<file path="src/rtl/clk_monitor.sv">
// clk_monitor
// Receive-side checker for the divided clock from the frequency divider.
// clk_in is brought into the CCLK domain through a two-flop synchronizer.
// Each synchronized edge produces a rise/fall strobe. Each half-period is
// measured in CCLK cycles and compared with the expected half-period
// E = clk_scale + 1, with an allowed deviation of +/- TOL cycles.
//
// Ports
//   CCLK        system clock, all logic on its rising edge
//   reset       synchronous, active-high
//   clk_in      divided clock under test (asynchronous to CCLK)
//   clk_scale   divider setting, sampled live; E = clk_scale + 1
//   clr_err     clears the sticky err flag
//   rise/fall   one-cycle strobes on synchronized clk_in edges
//   half_period most recent measured half-period, in CCLK cycles
//   valid       one-cycle strobe when half_period updates
//   locked      set after LOCK_COUNT consecutive good measurements
//   err         sticky: out-of-tolerance measurement or stall
//   stall       one-cycle strobe when an edge is overdue
module clk_monitor #(
  parameter int TOL        = 2,
  parameter int LOCK_COUNT = 4
) (
  input  logic        CCLK,
  input  logic        reset,
  input  logic        clk_in,
  input  logic [31:0] clk_scale,
  input  logic        clr_err,
  output logic        rise,
  output logic        fall,
  output logic [31:0] half_period,
  output logic        valid,
  output logic        locked,
  output logic        err,
  output logic        stall
);

  localparam int GW = $clog2(LOCK_COUNT + 1);

  typedef enum logic [1:0] {SEEK, MEASURE, LOCKED} state_t;

  state_t        state;
  logic          s1, s2, s3;
  logic [31:0]   cnt;
  logic [GW-1:0] good_cnt;
  logic [GW-1:0] good_nxt;
  logic          e;
  logic [32:0]   exp_hp;
  logic [32:0]   meas;
  logic          good;
  logic          overdue;
  logic          err_set;

  function automatic logic [31:0] sat_inc(input logic [31:0] v);
    return (v == 32'hFFFF_FFFF) ? v : v + 32'd1;
  endfunction

  // Lower bound clamps at zero so a small E with TOL >= E cannot wrap.
  function automatic logic in_tol(input logic [32:0] m, input logic [32:0] expv);
    logic [32:0] lo;
    logic [32:0] hi;
    hi = expv + 33'(TOL);
    lo = (expv > 33'(TOL)) ? expv - 33'(TOL) : 33'd0;
    return (m >= lo) && (m <= hi);
  endfunction

  // 33-bit arithmetic keeps clk_scale = 0xFFFFFFFF from wrapping.
  assign e        = s2 ^ s3;
  assign exp_hp   = {1'b0, clk_scale} + 33'd1;
  assign meas     = {1'b0, cnt} + 33'd1;
  assign good     = in_tol(meas, exp_hp);
  assign good_nxt = good_cnt + GW'(1);
  // Without an edge in this cycle, any later edge would measure more than
  // E + TOL, so the stall is declared now and shows up next cycle.
  assign overdue  = (meas >= exp_hp + 33'(TOL));
  assign err_set  = (state != SEEK) && (e ? !good : overdue);

  always_ff @(posedge CCLK) begin
    if (reset) begin
      s1          <= 1'b0;
      s2          <= 1'b0;
      s3          <= 1'b0;
      cnt         <= '0;
      good_cnt    <= '0;
      state       <= SEEK;
      rise        <= 1'b0;
      fall        <= 1'b0;
      half_period <= '0;
      valid       <= 1'b0;
      locked      <= 1'b0;
      err         <= 1'b0;
      stall       <= 1'b0;
    end else begin
      // Synchronizer stage; s3 is the edge-detect reference
      s1 <= clk_in;
      s2 <= s1;
      s3 <= s2;

      // Edge / measurement stage
      rise  <= e & s2;
      fall  <= e & ~s2;
      cnt   <= e ? 32'd0 : sat_inc(cnt);
      valid <= 1'b0;
      stall <= 1'b0;
      // A same-cycle error set wins over clr_err.
      err   <= err_set | (err & ~clr_err);

      case (state)
        SEEK: begin
          if (e) state <= MEASURE;
        end
        MEASURE, LOCKED: begin
          if (e) begin
            half_period <= meas[31:0];
            valid       <= 1'b1;
            if (good) begin
              if (state == MEASURE) begin
                good_cnt <= good_nxt;
                if (good_nxt == GW'(LOCK_COUNT)) begin
                  state  <= LOCKED;
                  locked <= 1'b1;
                end
              end
            end else begin
              good_cnt <= '0;
              locked   <= 1'b0;
              state    <= MEASURE;
            end
          end else if (overdue) begin
            state    <= SEEK;
            stall    <= 1'b1;
            locked   <= 1'b0;
            good_cnt <= '0;
          end
        end
        default: state <= SEEK;
      endcase
    end
  end

endmodule
</file>
<file path="config.mk">
export PLATFORM = asap7
export DESIGN_NAME = clk_monitor
export DESIGN_NICKNAME = d
export VERILOG_FILES = /design/src/rtl/clk_monitor.sv
export SDC_FILE = /design/constraint.sdc
export NUM_CORES = 1
export LEC_CHECK = 0
export ABC_AREA = 1
export BUFFER_PORTS_ARGS = -buffer_cell BUFx2_ASAP7_75t_R
export CORE_AREA = 0.5 0.5 14.7 17.7
export CORNER = BC
export DETAILED_ROUTE_END_ITERATION = 6
export DIE_AREA = 0 0 15.2 18.2
export GPL_ROUTABILITY_DRIVEN = 0
export PLACE_DENSITY = 0.86
export SETUP_SLACK_MARGIN = 20.0
export SLEW_MARGIN = 20
export SYNTH_ARGS = -nofsm -noshare
export SYNTH_HDL_FRONTEND = slang
export SYNTH_SLANG_ARGS = --single-unit
</file>
<file path="constraint.sdc">
# times in ps, capacitances in fF
create_clock -name CCLK -period 660 [get_ports CCLK]
set_input_delay 66 -clock CCLK [delete_from_list [all_inputs] [get_ports CCLK]]
set_output_delay 66 -clock CCLK [all_outputs]
set_load 3 [all_outputs]
</file>
<file path="asap7_excerpts/config.mk">
# Excerpt of asap7/config.mk
# The design's config.mk overrides what is set with ?=.
export DONT_USE_CELLS          = *x1p*_ASAP7* *xp*_ASAP7*
export DONT_USE_CELLS          += SDF* ICG*
export IO_PLACER_H             ?= M4
export IO_PLACER_V             ?= M5
export PLACE_DENSITY ?= 0.60
export MIN_ROUTING_LAYER       ?= M2
export MIN_CLK_ROUTING_LAYER   ?= M4
export MAX_ROUTING_LAYER       ?= M7
</file>
<file path="asap7_excerpts/tech.lef">
# Excerpt of asap7/lef/asap7_tech_1x_201209.lef
LAYER M2
  TYPE ROUTING ;
  DIRECTION HORIZONTAL ;
  WIDTH 0.018 ;
  PITCH 0.045 0.036 ;
END M2
LAYER M3
  TYPE ROUTING ;
  DIRECTION VERTICAL ;
  PITCH 0.036 ;
  WIDTH 0.018 ;
END M3
LAYER M4
  TYPE ROUTING ;
  DIRECTION HORIZONTAL ;
  PITCH 0.048 ;
  WIDTH 0.024 ;
END M4
LAYER M5
  TYPE ROUTING ;
  DIRECTION VERTICAL ;
  PITCH 0.048 ;
  WIDTH 0.024 ;
END M5
LAYER M6
  TYPE ROUTING ;
  DIRECTION HORIZONTAL ;
  PITCH 0.064 ;
  WIDTH 0.032 ;
END M6
LAYER M7
  TYPE ROUTING ;
  DIRECTION VERTICAL ;
  PITCH 0.064 ;
  WIDTH 0.032 ;
  TYPE ROUTING ;
  DIRECTION VERTICAL ;
END M7
# Excerpt of asap7/lef/asap7sc7p5t_28_R_1x_220121a.lef
SITE asap7sc7p5t
  CLASS CORE ;
  SIZE 0.054 BY 0.270 ;
END asap7sc7p5t
</file>
<file path="asap7_excerpts/setRC.tcl">
# Excerpt of asap7/setRC.tcl
# kohm/um and fF/um, for estimates until the routed wires are extracted.
set_layer_rc -layer M2 -resistance 4.62311E-02 -capacitance 1.84542E-01
set_layer_rc -layer M3 -resistance 3.63251E-02 -capacitance 1.53955E-01
set_layer_rc -layer M4 -resistance 2.03083E-02 -capacitance 1.89434E-01
set_layer_rc -layer M5 -resistance 1.93005E-02 -capacitance 1.71593E-01
set_layer_rc -layer M6 -resistance 1.18619E-02 -capacitance 1.76146E-01
set_layer_rc -layer M7 -resistance 1.25311E-02 -capacitance 1.47030E-01
set_wire_rc -signal -resistance 3.23151E-02 -capacitance 1.73323E-01
set_wire_rc -clock -resistance 5.13971E-02 -capacitance 1.44549E-01
</file>
<file path="asap7_excerpts/cells.lib">
/* Excerpt of the cell library that the flow read, with its values unchanged. Cells: for some kinds
   of gate, the type with the most total area after synthesis of the first run. It also covers part
   of the worst setup path after layout of the first run. Delay tables are given for some arcs of
   that path. Units and nominal conditions, the same in each file, are given once. Other cells,
   attributes and tables are omitted. */
/* asap7/lib/NLDM/asap7sc7p5t_OA_RVT_FF_nldm_211120.lib.gz */
library (asap7sc7p5t_OA_RVT_FF_nldm_211120) {
  delay_model : table_lookup;
  capacitive_load_unit (1,ff);
  leakage_power_unit : "1pW";
  time_unit : "1ps";
  voltage_unit : "1V";
  input_threshold_pct_fall : 50;
  input_threshold_pct_rise : 50;
  nom_temperature : 0;
  nom_voltage : 0.77;
  output_threshold_pct_fall : 50;
  output_threshold_pct_rise : 50;
  slew_lower_threshold_pct_fall : 10;
  slew_lower_threshold_pct_rise : 10;
  slew_upper_threshold_pct_fall : 90;
  slew_upper_threshold_pct_rise : 90;
  operating_conditions (PVT_0P77V_0C) {
    process : 1;
    temperature : 0;
    voltage : 0.77;
  }
  lu_table_template (delay_template_7x7_x1) {
    variable_1 : input_net_transition;
    variable_2 : total_output_net_capacitance;
  }
  cell (OAI21x1_ASAP7_75t_R) {
    area : 0.11664;
    leakage_power () {
      value : 91.5746;
    }
    pin (Y) {
      direction : output;
      function : "(!A1 * !A2) + (!B)";
      max_capacitance : 46.08;
      timing () {
        related_pin : "A2";
        timing_sense : negative_unate;
        timing_type : combinational;
        cell_rise (delay_template_7x7_x1) {
          index_1 ("5, 10, 20, 40, 80, 160, 320");
          index_2 ("0.72, 1.44, 2.88, 5.76, 11.52, 23.04, 46.08");
          values ( \
            "7.62249, 9.5004, 13.1941, 20.5259, 35.1274, 64.3086, 122.646", \
            "8.79694, 10.7015, 14.4116, 21.754, 36.3768, 65.5727, 123.861", \
            "10.6223, 12.7978, 16.8088, 24.1873, 38.8103, 68.0325, 126.366", \
            "13.2696, 15.9262, 20.5735, 28.794, 43.4584, 72.717, 131.206", \
            "17.2274, 20.5181, 26.2519, 36.0986, 52.9224, 82.4706, 140.835", \
            "23.354, 27.4966, 34.5892, 46.7621, 66.4664, 100.974, 160.968", \
            "32.9131, 38.2257, 47.4283, 62.7154, 87.3468, 128.026, 197.173" \
          );
        }
      }
    }
    pin (A1) {
      direction : input;
      capacitance : 1.23921;
    }
    pin (A2) {
      direction : input;
      capacitance : 1.07892;
    }
    pin (B) {
      direction : input;
      capacitance : 1.37889;
    }
  }
}
/* asap7/lib/NLDM/asap7sc7p5t_SIMPLE_RVT_FF_nldm_211120.lib.gz */
library (asap7sc7p5t_SIMPLE_RVT_FF_nldm_250407) {
  lu_table_template (delay_template_7x7) {
    variable_1 : input_net_transition;
    variable_2 : total_output_net_capacitance;
  }
  cell (NAND2x1_ASAP7_75t_R) {
    area : 0.08748;
    cell_leakage_power : 73.0228;
    leakage_power () {
      value : 73.0228;
    }
    pin (Y) {
      direction : output;
      function : "(!A) + (!B)";
      max_capacitance : 46.08;
    }
    pin (A) {
      direction : input;
      capacitance : 1.07898;
    }
    pin (B) {
      direction : input;
      capacitance : 1.08055;
    }
  }
  cell (NOR2x1_ASAP7_75t_R) {
    area : 0.08748;
    cell_leakage_power : 45.8729;
    leakage_power () {
      value : 45.8729;
    }
    pin (Y) {
      direction : output;
      function : "(!A * !B)";
      max_capacitance : 46.08;
      timing () {
        related_pin : "B";
        timing_sense : negative_unate;
        timing_type : combinational;
        cell_fall (delay_template_7x7) {
          index_1 ("5, 10, 20, 40, 80, 160, 320");
          index_2 ("0.72, 1.44, 2.88, 5.76, 11.52, 23.04, 46.08");
          values ( \
            "5.76459, 7.58798, 11.061, 17.8188, 31.1867, 57.8425, 111.108", \
            "7.09374, 9.07232, 12.5792, 19.3799, 32.7821, 59.4597, 112.744", \
            "8.81029, 11.4265, 15.6103, 22.5113, 35.9617, 62.696, 115.993", \
            "11.1162, 14.5169, 20.0074, 28.5541, 42.3803, 69.1332, 122.453", \
            "14.1667, 18.6409, 25.8586, 37.1815, 54.4579, 82.1005, 135.469", \
            "18.2503, 24.149, 33.5791, 48.4299, 71.3225, 106.142, 161.47", \
            "23.5388, 31.4111, 43.8414, 63.4648, 93.5587, 139.744, 209.659" \
          );
        }
      }
    }
    pin (A) {
      direction : input;
      capacitance : 1.08944;
    }
    pin (B) {
      direction : input;
      capacitance : 1.10419;
    }
  }
  cell (XOR2x2_ASAP7_75t_R) {
    area : 0.16038;
    cell_leakage_power : 157.72;
    leakage_power () {
      value : 157.72;
    }
    pin (Y) {
      direction : output;
      function : "(A * !B) + (!A * B)";
      max_capacitance : 92.16;
    }
    pin (A) {
      direction : input;
      capacitance : 0.995826;
    }
    pin (B) {
      direction : input;
      capacitance : 1.08174;
    }
  }
}
/* asap7/lib/NLDM/asap7sc7p5t_SEQ_RVT_FF_nldm_220123.lib */
library (asap7sc7p5t_SEQ_RVT_FF_nldm_220123) {
  cell (DFFHQNx1_ASAP7_75t_R) {
    area : 0.2916;
    leakage_power () {
      value : 150.698;
    }
    pin (QN) {
      direction : output;
      function : "IQN";
      max_capacitance : 46.08;
    }
    pin (CLK) {
      direction : input;
      capacitance : 0.52201;
    }
    pin (D) {
      direction : input;
      capacitance : 0.62135;
    }
    ff (IQN,IQNN) {
      clocked_on : "CLK";
      next_state : "!D";
    }
  }
}
</file>
# [Use of the excerpt's cells after synthesis of the first run]
[synth_cell_usage] cell="DFFHQNx1" count=78 total_area_um2=22.745
[synth_cell_usage] cell="NAND2x1" count=252 total_area_um2=22.045
[synth_cell_usage] cell="NOR2x1" count=224 total_area_um2=19.596
[synth_cell_usage] cell="XOR2x2" count=100 total_area_um2=16.038
[synth_cell_usage] cell="OAI21x1" count=90 total_area_um2=10.498
[synth_cell_usage] cell="types not in the excerpt (31)" count=631 total_area_um2=58.160
[synth_cell_usage] cell="total" count=1375 total_area_um2=149.080

# [Worst setup path after layout of the first run, arc by arc]
# Extracted parasitics: loads include the wires, and delays are computed at the effective capacitance, not at the whole load.
[layout_path_start] path_type="input -> register" port_arrival_ps=66.0
[layout_arcs] cell="BUFx2" pins="A->Y" edges="fall->fall" input_wire_delay_ps=0.0 input_slew_ps=0.1 fanout=7 load_cap_fF=7.42 cell_delay_ps=19.2 t_out_ps=85.2
[layout_arcs] cell="NAND2x2" pins="A->Y" edges="fall->rise" input_wire_delay_ps=1.4 input_slew_ps=23.2 fanout=4 load_cap_fF=6.28 cell_delay_ps=20.4 t_out_ps=107.0
[layout_arcs] cell="NOR2x1" pins="B->Y" edges="rise->fall" input_wire_delay_ps=0.3 input_slew_ps=26.4 fanout=3 load_cap_fF=4.20 cell_delay_ps=20.2 t_out_ps=127.5
[layout_arcs] cell="NAND2x1" pins="A->Y" edges="fall->rise" input_wire_delay_ps=0.4 input_slew_ps=27.7 fanout=3 load_cap_fF=4.49 cell_delay_ps=25.5 t_out_ps=153.4
[layout_arcs] cell="XNOR2x2" pins="B->Y" edges="rise->rise" input_wire_delay_ps=0.2 input_slew_ps=35.2 fanout=4 load_cap_fF=4.78 cell_delay_ps=32.0 t_out_ps=185.6
[layout_arcs] cell="INVx2" pins="A->Y" edges="rise->fall" input_wire_delay_ps=0.2 input_slew_ps=19.5 fanout=3 load_cap_fF=3.74 cell_delay_ps=10.9 t_out_ps=196.7
[layout_arcs] cell="NAND2x1" pins="B->Y" edges="fall->rise" input_wire_delay_ps=0.3 input_slew_ps=14.3 fanout=2 load_cap_fF=2.76 cell_delay_ps=14.9 t_out_ps=211.9
[layout_arcs] cell="NOR2x2" pins="A->Y" edges="rise->fall" input_wire_delay_ps=0.1 input_slew_ps=23.5 fanout=6 load_cap_fF=8.59 cell_delay_ps=20.7 t_out_ps=232.7
[layout_arcs] cell="NAND3x1" pins="B->Y" edges="fall->rise" input_wire_delay_ps=1.4 input_slew_ps=31.4 fanout=5 load_cap_fF=8.14 cell_delay_ps=37.8 t_out_ps=271.9
[layout_arcs] cell="NOR3x2" pins="B->Y" edges="rise->fall" input_wire_delay_ps=1.4 input_slew_ps=60.3 fanout=4 load_cap_fF=6.29 cell_delay_ps=27.8 t_out_ps=301.1
[layout_arcs] cell="NAND2x2" pins="B->Y" edges="fall->rise" input_wire_delay_ps=1.1 input_slew_ps=32.7 fanout=5 load_cap_fF=6.00 cell_delay_ps=21.0 t_out_ps=323.2
[layout_arcs] cell="NOR2x1" pins="B->Y" edges="rise->fall" input_wire_delay_ps=0.4 input_slew_ps=26.6 fanout=3 load_cap_fF=3.17 cell_delay_ps=17.7 t_out_ps=341.3
[layout_arcs] cell="(+5 left out)"
[layout_arcs] cell="NAND2x1" pins="B->Y" edges="fall->rise" input_wire_delay_ps=0.1 input_slew_ps=13.2 fanout=1 load_cap_fF=1.15 cell_delay_ps=9.9 t_out_ps=440.4
[layout_arcs] cell="NOR2x1" pins="B->Y" edges="rise->fall" input_wire_delay_ps=0.0 input_slew_ps=13.3 fanout=1 load_cap_fF=1.09 cell_delay_ps=8.8 t_out_ps=449.2
[layout_arcs] cell="NAND2x1" pins="A->Y" edges="fall->rise" input_wire_delay_ps=0.1 input_slew_ps=13.8 fanout=2 load_cap_fF=2.28 cell_delay_ps=14.9 t_out_ps=464.2
[layout_arcs] cell="NOR2x1" pins="A->Y" edges="rise->fall" input_wire_delay_ps=0.3 input_slew_ps=19.7 fanout=2 load_cap_fF=2.89 cell_delay_ps=16.5 t_out_ps=481.0
[layout_arcs] cell="NAND2x1" pins="A->Y" edges="fall->rise" input_wire_delay_ps=0.8 input_slew_ps=21.0 fanout=1 load_cap_fF=1.13 cell_delay_ps=13.9 t_out_ps=495.7
[layout_arcs] cell="NAND2x1" pins="A->Y" edges="rise->fall" input_wire_delay_ps=0.1 input_slew_ps=14.8 fanout=1 load_cap_fF=1.13 cell_delay_ps=8.0 t_out_ps=503.8
[layout_arcs] cell="OAI21x1" pins="A2->Y" edges="fall->rise" input_wire_delay_ps=0.1 input_slew_ps=11.0 fanout=4 load_cap_fF=6.53 cell_delay_ps=22.9 t_out_ps=526.8
[layout_arcs] cell="NOR2x2" pins="B->Y" edges="rise->fall" input_wire_delay_ps=2.2 input_slew_ps=45.6 fanout=6 load_cap_fF=7.46 cell_delay_ps=23.2 t_out_ps=552.3
[layout_arcs] cell="NAND2x2" pins="B->Y" edges="fall->rise" input_wire_delay_ps=0.9 input_slew_ps=30.3 fanout=4 load_cap_fF=6.29 cell_delay_ps=20.8 t_out_ps=573.9
[layout_arcs] cell="NAND2x2" pins="B->Y" edges="rise->fall" input_wire_delay_ps=0.6 input_slew_ps=26.7 fanout=4 load_cap_fF=3.78 cell_delay_ps=12.1 t_out_ps=586.7
[layout_arcs] cell="AND2x2" pins="A->Y" edges="fall->fall" input_wire_delay_ps=0.3 input_slew_ps=16.4 fanout=1 load_cap_fF=2.23 cell_delay_ps=19.8 t_out_ps=606.7
[layout_arcs] cell="NOR2x2" pins="A->Y" edges="fall->rise" input_wire_delay_ps=0.2 input_slew_ps=9.8 fanout=1 load_cap_fF=0.97 cell_delay_ps=7.3 t_out_ps=614.2
[layout_capture] arrival_time_ps=614.3 t_required_ps=697.7 setup_slack_ps=83.4

==> impl_metrics.tcl, run 1 <==
set metrics [dict create \
    outcome "finished clean" \
    first_pass_iters 4 \
    route.m3.wl_um 1410 \
    clk_pin_slew_ps 20 \
    clk_path_buf_depth 2 \
    fmax_ghz 1.73 \
    startpoint_type "primary input" \
    setup_tns_ps 0 \
    cts-root-buf "BUFx4" \
    fp.dieArea_um2 277 \
    cts.sink_count 78 \
    start_util_pct 61.9 \
    cts_hold_buf 0 \
    port-buffer-count 73 \
    rsz0062_at_grt "false" \
    syn_inst 1375 \
    dp_hpwl_um 2340 \
    skew_ps 2.96 \
    yosys_warnings 1 \
    m2Wirelength_um 994 \
    drc 0 \
    insertion_delay_ps 48 \
    grt_pass1_vias 9772 \
    die_width_um 15.2 \
    r2r_slack_ps 103 \
    io-pin-count 74 \
    grt_usage_pct 11.9 \
    final_antenna_net_count 0 \
    post_drt_wl_per_cell_um 1.67 \
    viasPerCell 6.70 \
    ys_seq_area_share_pct 15.3 \
    nNetsFinal 1470 \
    dp_cells 1548 \
    drt_iter0_markers 123 \
    finalSetupViolCount 0 \
    area_delta_synth_final_pct 6.67 \
    grt_pass1_wl_um 4330 \
    drt_wl_total_um 2620 \
    maxCapViolCount 0 \
    critPathMostFrequentCell "NAND2x1" \
    layout_common_cells "252 x NAND2x1, 224 x NOR2x1, 212 x INVx1, 100 x XOR2x2, 96 x OA21x2" \
    hp-class "in -> reg" \
    core_area_um2 241 \
    cp.arrival_ps 614 \
    layout.cells.non_filler 1564 \
    synth_cell_types 36 \
    layout_commonest_cell "NAND2x1" \
    synth_seq_cells 78 \
    cp.required_ps 698 \
    slew_viol_final 0 \
    critPathMaxFanout 7 \
    numCtsBuffers 9 \
    diodes 0 \
    syn_nets 1412 \
    cts_setup_buffers 0 \
    synth_area_um2 149 \
    synth.largest_area_cell "DFFHQNx1" \
    max_stage_delay_ps 38 \
    critPathSlowestCell "NAND3x1" \
    worstMarginPinSlew_ps 207 \
    vias 10500 \
    drive_above_1_share_pct 26.1 \
    startpoint "clk_scale[0]" \
    dpl_cell_area_um2 156 \
    cts_tree "built" \
    route.m4.wl_um 164 \
    r2r_start "cnt[0]" \
    synth_top_area_share_pct 15.3 \
    r2r-end "good_cnt[1]" \
    critPathCaptureType "register" \
    cts_resized 0 \
    dieHeight_um 18.2 \
    h-tree-depth 3 \
    hold_viol 0 \
    fin_crit_ps 577 \
    irDropWorstVdd_uv 2510 \
    finalInstanceArea_um2 159 \
    synthTopCellsByArea "DFFHQNx1 15%, NAND2x1 15%, NOR2x1 13%" \
    crit_type "in -> reg" \
    syn_area_per_cell_um2 0.108 \
    final.fill_count 1294 \
    post-route-period-util_pct 87.4 \
    p_leak_nw 107 \
    globalRouteOverflowTotal 0 \
    maxSlewHeadroom_pct 35.3 \
    endpoint "good_cnt[1]" \
    pwr_density_cell_nw_per_um2 3960 \
    grt_max_degree 41 \
    rows 63 \
    r2r_cells 27 \
]
## flip-flops by register name, summed over array words and instances (netlist names)
signal and flops:
locked 1, err 1, state 2, s2 1, stall 1, half_period 32
fall 1, cnt 32, rise 1, valid 1, good_cnt 3, s1 1
s3 1
## report_power, final
group,leakage [nW],switching (mW),internal (mW)
combinational,91.3,0.131,0.0940
sequential,12.8,0.00803,0.202
clock,2.89,0.0681,0.125
total,107,0.207,0.422
## stage by stage
stage          util (%)  hold slack (ps)  power, mW  setup slack [ps]
2_1_floorplan         -             32.4      0.411               104
3_3_place_gp       64.8             33.3      0.440              42.2
3_5_place_dp       64.8             33.0      0.442              35.2
4_1_cts            66.1             26.1      0.630              87.7
5_1_grt            66.1             24.0      0.644              59.6
6_report           66.1             27.2      0.629              83.4
## how the worst min path moves through the flow
stage            from  to  slack [ps]  cells after the start
2_1_floorplan      s1  s2          32                      1
3_3_place_gp       s1  s2          33                      1
3_5_place_dp       s1  s2          33                      1
4_1_cts        clk_in  s1          26                      2
5_1_grt        clk_in  s1          24                      2
6_report       clk_in  s1          27                      2
## routing by layer
metal | part of all wire [%] | vias to the layer above | GRT usage, %
M7 | 0 | - | 0
M4 | 6.3 | 46 | 0.980
M5 | 1.8 | 0 | 2.35
M2 | 38 | 5581 | 26.4
M6 | 0 | 0 | 0
M3 | 54 | 421 | 27.2
M1 | - | 4423 | -
## synth_stat cells
cell / instances
NOR3x1: 15
AOI21x1: 68
OR4x1: 10
XOR2x2: 100
AO21x1: 22
NAND2x1: 252
OA211x2: 3
AOI22x1: 1
NOR2x2: 11
AND2x2: 33
OR2x2: 3
BUFx2: 23
DFFHQNx1: 78
OAI21x1: 90
BUFx4f: 1
NOR2x1: 224
AND5x1: 1
AND4x1: 4
OAI22x1: 2
FAx1: 1
BUFx12f: 1
AO22x1: 1
NAND3x1: 56
NOR3x2: 1
INVx1: 212
NAND2x2: 11
BUFx6f: 1
BUFx3: 3
INVx2: 4
OR5x1: 3
OA21x2: 96
MAJx2: 2
OR3x1: 1
AND3x1: 20
XNOR2x2: 20
AOI211x1: 1
## critical path: cells and delay by family
kind            cells  cell delay [ps]
xor+xnor            1               32
simple gates       21              379
compound gates      3               55
fa+ha+maj           1               27
buf+inv             3               40
## cells by family (layout without fill, tap and decap cells)
group / Yosys count / in the layout / synth area share, %
and+or+nand+nor: 645 / 645 / 42.5
DFF: 78 / 78 / 15.3
adders and majority gates: 3 / 3 / 0.313
AOI/OAI and AO/OA: 284 / 284 / 21.0
xor gates and xnor gates: 120 / 120 / 12.9
buffers and inverters: 245 / 308 / 8.03
## layout make-up
class | count | area (um2) | area share [%]
clock inverter | 2 | 0.190 | 0.119
sequential | 78 | 22.7 | 14.3
tap | 126 | 3.67 | 2.31
multi-input combinational | 1052 | 114 | 71.9
clock buffer | 14 | 2.90 | 1.82
timing repair buffer | 76 | 5.64 | 3.55
inverter | 216 | 9.51 | 5.98
Power figures use the tool's default switching activity.
==> run 2: changes to the inputs <==
==> constraint.sdc (replaced) <==
# times in ps, capacitances in fF
create_clock -name CCLK -period 600 [get_ports CCLK]
set_input_delay 60 -clock CCLK [delete_from_list [all_inputs] [get_ports CCLK]]
set_output_delay 60 -clock CCLK [all_outputs]
set_load 3 [all_outputs]
==> run 2 against run 1 <==
Non-clock buffer count is 6 higher. Largest cell class unchanged. Clock skew is 0.32 ps higher. Largest power group unchanged. Cell area is 0.15% higher.
==> impl_metrics.tcl, run 2 (synthesis gave the netlist of run 1 again) <==
set metrics [dict create \
    cp.required_ps 640 \
    numCtsBuffers 9 \
    outcome "finished clean" \
    reg_top3 "cnt: 32 flops, half_period: 32 flops, good_cnt: 3 flops" \
    r2r_start "cnt[0]" \
    combPwrFrac_pct 37.1 \
    area_delta_synth_final_pct 6.83 \
    maxSlewHeadroom_pct 35.5 \
    pwr_density_cell_nw_per_um2 4190 \
    cp.arrival_ps 584 \
    crit_type "reg -> reg" \
    critPathMaxFanout 8 \
    layout.cells.non_filler 1570 \
    h-tree-depth 3 \
    fp.dieArea_um2 277 \
    dp_hpwl_um 2370 \
    io-pin-count 74 \
    setup_slack_ps 55.6 \
    grt_pass1_wl_um 4380 \
    startpoint "cnt[0]" \
    first_pass_iters 4 \
    p_sw_share_pct 34.9 \
    drt_wl_total_um 2660 \
    dp_cells 1554 \
    start_util_pct 61.9 \
    grt_pass1_vias 9879 \
    core_area_um2 241 \
    slew_viol_final 0 \
    skew_ps 3.28 \
    p_leak_nw 108 \
    worstMarginPinSlew_ps 206 \
    cts_hold_buf 0 \
    worst_hold_startpoint "reset" \
    seqPwrFrac_pct 34.6 \
    rows 63 \
    hp-class "in -> reg" \
    finalSetupViolCount 0 \
    p_sw_uw 233 \
    insertion_delay_ps 49 \
    startpoint_type "register" \
    post_drt_wl_per_cell_um 1.69 \
    final_antenna_net_count 0 \
    place_ws_ps 10.8 \
    hold_depth 2 \
    post-route-period-util_pct 90.7 \
    drt_iter0_markers 129 \
    viasPerCell 6.75 \
    layout_commonest_cell "NAND2x1" \
    total_power_uw 668 \
    setup_tns_ps 0 \
    cts.sink_count 78 \
    drive_above_1_share_pct 26.5 \
    cts_setup_buffers 0 \
    port-buffer-count 73 \
    final.fill_count 1290 \
    r2r_cells 27 \
    dieHeight_um 18.2 \
    fin_util_pct 66.2 \
    clk_path_buf_depth 2 \
    clk_pin_slew_ps 21 \
    drc 0 \
    maxCapViolCount 0 \
    vias 10600 \
    layout_common_cells "252 x NAND2x1, 224 x NOR2x1, 212 x INVx1, 100 x XOR2x2, 96 x OA21x2" \
    fmax_ghz 1.84 \
    die_width_um 15.2 \
    hold_viol 0 \
    cts_tree "built" \
    cts_resized 0 \
    grt_usage_pct 12.0 \
    finalHoldWorstSlack_ps 19.7 \
    cts-root-buf "BUFx4" \
    intPower_uw 434 \
    dpl_cell_area_um2 157 \
    irDropWorstVdd_uv 2830 \
    grt_max_degree 41 \
    critPathCaptureType "register" \
    finalInstanceArea_um2 159 \
    nNetsFinal 1476 \
    rsz0062_at_grt "false" \
    fin_crit_ps 544 \
    globalRouteOverflowTotal 0 \
    p_clk_share_pct 28.3 \
    diodes 0 \
]
## run 2: changes by cell type in the layout (fill, tap and decap cells not counted), sizes merged
cell	previous run	this run
INV	218	220
BUF	90	94
## run 2: power groups by stage
stage | registers [mW] | clock network, mW | logic [mW]
6_report | 0.231 | 0.189 | 0.248
5_1_grt | 0.232 | 0.195 | 0.258
4_1_cts | 0.231 | 0.189 | 0.248
3_5_place_dp | 0.239 | 0 | 0.248
3_3_place_gp | 0.239 | 0 | 0.245
2_1_floorplan | 0.238 | 0 | 0.214
## run 2: area by class of cell
cell class	count	area (um2)	area share, %
Clock buffer	12	2.23	1.40
Clock inverter	4	0.452	0.284
Inverter	216	9.51	5.97
Multi-Input combinational cell	1052	114	71.8
Sequential cell	78	22.7	14.3
Tap cell	126	3.67	2.31
Timing Repair Buffer	82	6.28	3.95
## run 2: critical path, cell delays in order, from the launching register on
cell and delay (ps):
DFFHQNx1 60, NOR2x1 20, AND2x2 22, NAND2x1 16
NOR3x1 21, NAND2x1 20, NOR2x1 21, NAND2x1 33
NOR2x1 28, NAND2x1 21, OR3x1 19, INVx2 11
FAx1 27, INVx1 10, NAND2x1 18, AOI21x1 11
NAND2x1 10, NOR2x1 9, NAND2x1 14, NOR2x1 14
NAND2x1 12, NAND2x1 8, OAI21x1 22, NOR2x2 23
NAND2x2 20, NAND2x2 12, AND2x2 19, NOR2x2 7
## run 2: layer usage
metal | global-route usage [%] | wire length (um)
M7 | 0 | 0
M6 | 0 | 0
M5 | 2.28 | 49
M4 | 1.20 | 195
M3 | 26.9 | 1440
M2 | 27.2 | 973
## run 2: final timing paths
check / endpoint / slack [ps]
min reg2reg: s2 / 32
max reg2reg: good_cnt[2] / 56
min: state[0] / 20
max: good_cnt[2] / 56
==> run 3: changes to the inputs <==
--- a/config.mk
+++ b/config.mk
@@ -6,14 +6,16 @@
 export NUM_CORES = 1
 export LEC_CHECK = 0
 export ABC_AREA = 1
-export BUFFER_PORTS_ARGS = -buffer_cell BUFx2_ASAP7_75t_R
-export CORE_AREA = 0.5 0.5 14.7 17.7
+export CORE_AREA = 0.5 0.5 14.5 17.4
 export CORNER = BC
 export DETAILED_ROUTE_END_ITERATION = 6
-export DIE_AREA = 0 0 15.2 18.2
+export DIE_AREA = 0 0 15 17.9
+export DONT_BUFFER_PORTS = 1
 export GPL_ROUTABILITY_DRIVEN = 0
+export GPL_TIMING_DRIVEN = 0
 export PLACE_DENSITY = 0.86
 export SETUP_SLACK_MARGIN = 20.0
+export SKIP_LAST_GASP = 1
 export SLEW_MARGIN = 20
 export SYNTH_ARGS = -nofsm -noshare
 export SYNTH_HDL_FRONTEND = slang
==> run 3 against run 2 <==
Cell area down 1.9%. Register-to-register slack about the same. Via count down 2.3%. Clock skew down 0.46 ps. Critical path type is now in -> reg. Critical endpoint is now good_cnt[1].
==> impl_metrics.tcl, run 3 (synthesis gave the netlist of run 1 again) <==
set metrics [dict create \
    final_antenna_net_count 0 \
    numCtsBuffers 9 \
    hold_depth 1 \
    hold_viol 0 \
    clk_path_buf_depth 2 \
    h-tree-depth 3 \
    r2r_start "cnt[0]" \
    layout.area.seq_um2 22.7 \
    worstMarginPinSlew_ps 62.2 \
    reg_top3 "cnt: 32 flops, half_period: 32 flops, good_cnt: 3 flops" \
    critPathMostFrequentCell "NAND2x1" \
    viasPerCell 6.83 \
    post-route-period-util_pct 92.7 \
    cp.arrival_ps 593 \
    cts.sink_count 78 \
    nNetsFinal 1423 \
    setup_tns_ps 0 \
    port-buffer-count 0 \
    hold_end "state[0]" \
    layout_commonest_cell "NAND2x1" \
    cts_hold_buf 0 \
    layout_common_cells "252 x NAND2x1, 224 x NOR2x1, 212 x INVx1, 100 x XOR2x2, 96 x OA21x2" \
    route.m3.wl_um 1430 \
    critPathMaxFanout 7 \
    finalSetupViolCount 0 \
    drt_wl_total_um 2660 \
    maxSlewHeadroom_pct 80.6 \
    cts_resized 0 \
    slew_viol_final 0 \
    area_delta_synth_final_pct 4.79 \
    cp.required_ps 637 \
    multi_input_area_um2 114 \
    start_util_pct 63.9 \
    max_stage_delay_ps 38 \
    drive_above_1_share_pct 23.7 \
    grt_max_degree 14 \
    post_drt_wl_per_cell_um 1.76 \
    setup_slack_ps 43.7 \
    r2r_slack_ps 56 \
    vias 10400 \
    diodes 0 \
    grt_pass1_wl_um 4360 \
    m2Wirelength_um 953 \
    cts_setup_buffers 0 \
    hp-class "in -> reg" \
    dp_hpwl_um 2360 \
    globalRouteOverflowTotal 0 \
    rows 62 \
    grt_pass1_vias 9733 \
    dieHeight_um 17.9 \
    crit_type "in -> reg" \
    final.fill_count 1197 \
    outcome "finished clean" \
    startpoint_type "primary input" \
    cts_tree "built" \
    clk_pin_slew_ps 11 \
    core_area_um2 233 \
    irDropWorstVdd_uv 2340 \
    place_ws_ps -4.98 \
    cts-root-buf "BUFx4" \
    maxCapViolCount 0 \
    r2r_cells 28 \
    die_width_um 15 \
    fin_util_pct 67.0 \
    route.m4.wl_um 212 \
    fp.dieArea_um2 269 \
    pwr_density_cell_nw_per_um2 4500 \
    p_leak_nw 106 \
    first_pass_iters 4 \
    skew_ps 2.82 \
    grt_usage_pct 12.2 \
    worst_hold_startpoint "reset" \
    fin_crit_ps 556 \
    io-pin-count 74 \
    rsz0062_at_grt "false" \
    insertion_delay_ps 48 \
    drc 0 \
    drt_iter0_markers 109 \
    critPathCaptureType "register" \
    r2r-end "good_cnt[1]" \
    critPathSlowestCell "NAND3x1" \
    fmax_ghz 1.80 \
]
[run 3: cell types whose count changed in the layout (fill, tap and decap cells not counted)]
| cell | before | now |
|---|---|---|
| BUFx12f | 0 | 1 |
| BUFx2 | 73 | 25 |
| BUFx10 | 0 | 8 |
| BUFx4f | 0 | 1 |
| BUFx3 | 6 | 3 |
| BUFx6f | 3 | 1 |
| BUFx4 | 9 | 1 |
| BUFx12 | 0 | 1 |
| INVx6 | 3 | 0 |
[run 3: routing by layer]
metal | track usage [%] | vias to the layer above | part of all wire [%]
M7 | 0 | - | 0
M6 | 0 | 0 | 0
M5 | 2.61 | 0 | 2.5
M4 | 1.73 | 55 | 8.0
M3 | 27.6 | 458 | 54
M2 | 26.6 | 5509 | 36
M1 | - | 4329 | -
[run 3: through the flow]
| stage | area (um2) | power (mW) | instances | hold slack [ps] |
|---|---|---|---|---|
| floorplan | 149 | 0.452 | 1375 | 32.4 |
| global placement | 153 | 0.467 | 1499 | 33.4 |
| detailed placement | 153 | 0.470 | 1499 | 34.9 |
| CTS | 156 | 0.704 | 1515 | 4.59 |
| global route | 156 | 0.720 | 1515 | 2.99 |
| finish | 156 | 0.703 | 1515 | 5.05 |
[run 3: worst max path at each step]
stage | startpoint | endpoint | slack (ps) | depth (start not counted)
after floorplan | clk_scale[4] | good_cnt[1] | 50 | 28
after global placement | clk_scale[4] | good_cnt[2] | -0.8 | 28
after detailed placement | clk_scale[4] | good_cnt[1] | -5 | 28
after CTS | clk_scale[4] | good_cnt[1] | 47 | 28
after global routing | clk_scale[10] | good_cnt[1] | 24 | 29
final | clk_scale[4] | good_cnt[1] | 44 | 28
[run 3: area by class of cell]
class                           count  area share [%]
Multi-Input combinational cell   1052            73.2
Sequential cell                    78            14.6
Tap cell                          124            2.31
Clock buffer                       15            2.19
Inverter                          216            6.08
Buffer                             29            1.58
Clock inverter                      1          0.0653
[run 3: report_power, final]
| group | total, mW | internal, mW | switching, mW |
|---|---|---|---|
| sequential | 0.232 | 0.225 | 0.00783 |
| clock | 0.239 | 0.162 | 0.0767 |
| combinational | 0.232 | 0.0935 | 0.138 |
[run 3: worst max-delay path: cells and delay by family]
kind            cells  cell delay, ps
simple gates       19             378
compound gates      4              66
buf+inv             4              48
fa+ha+maj           1              27
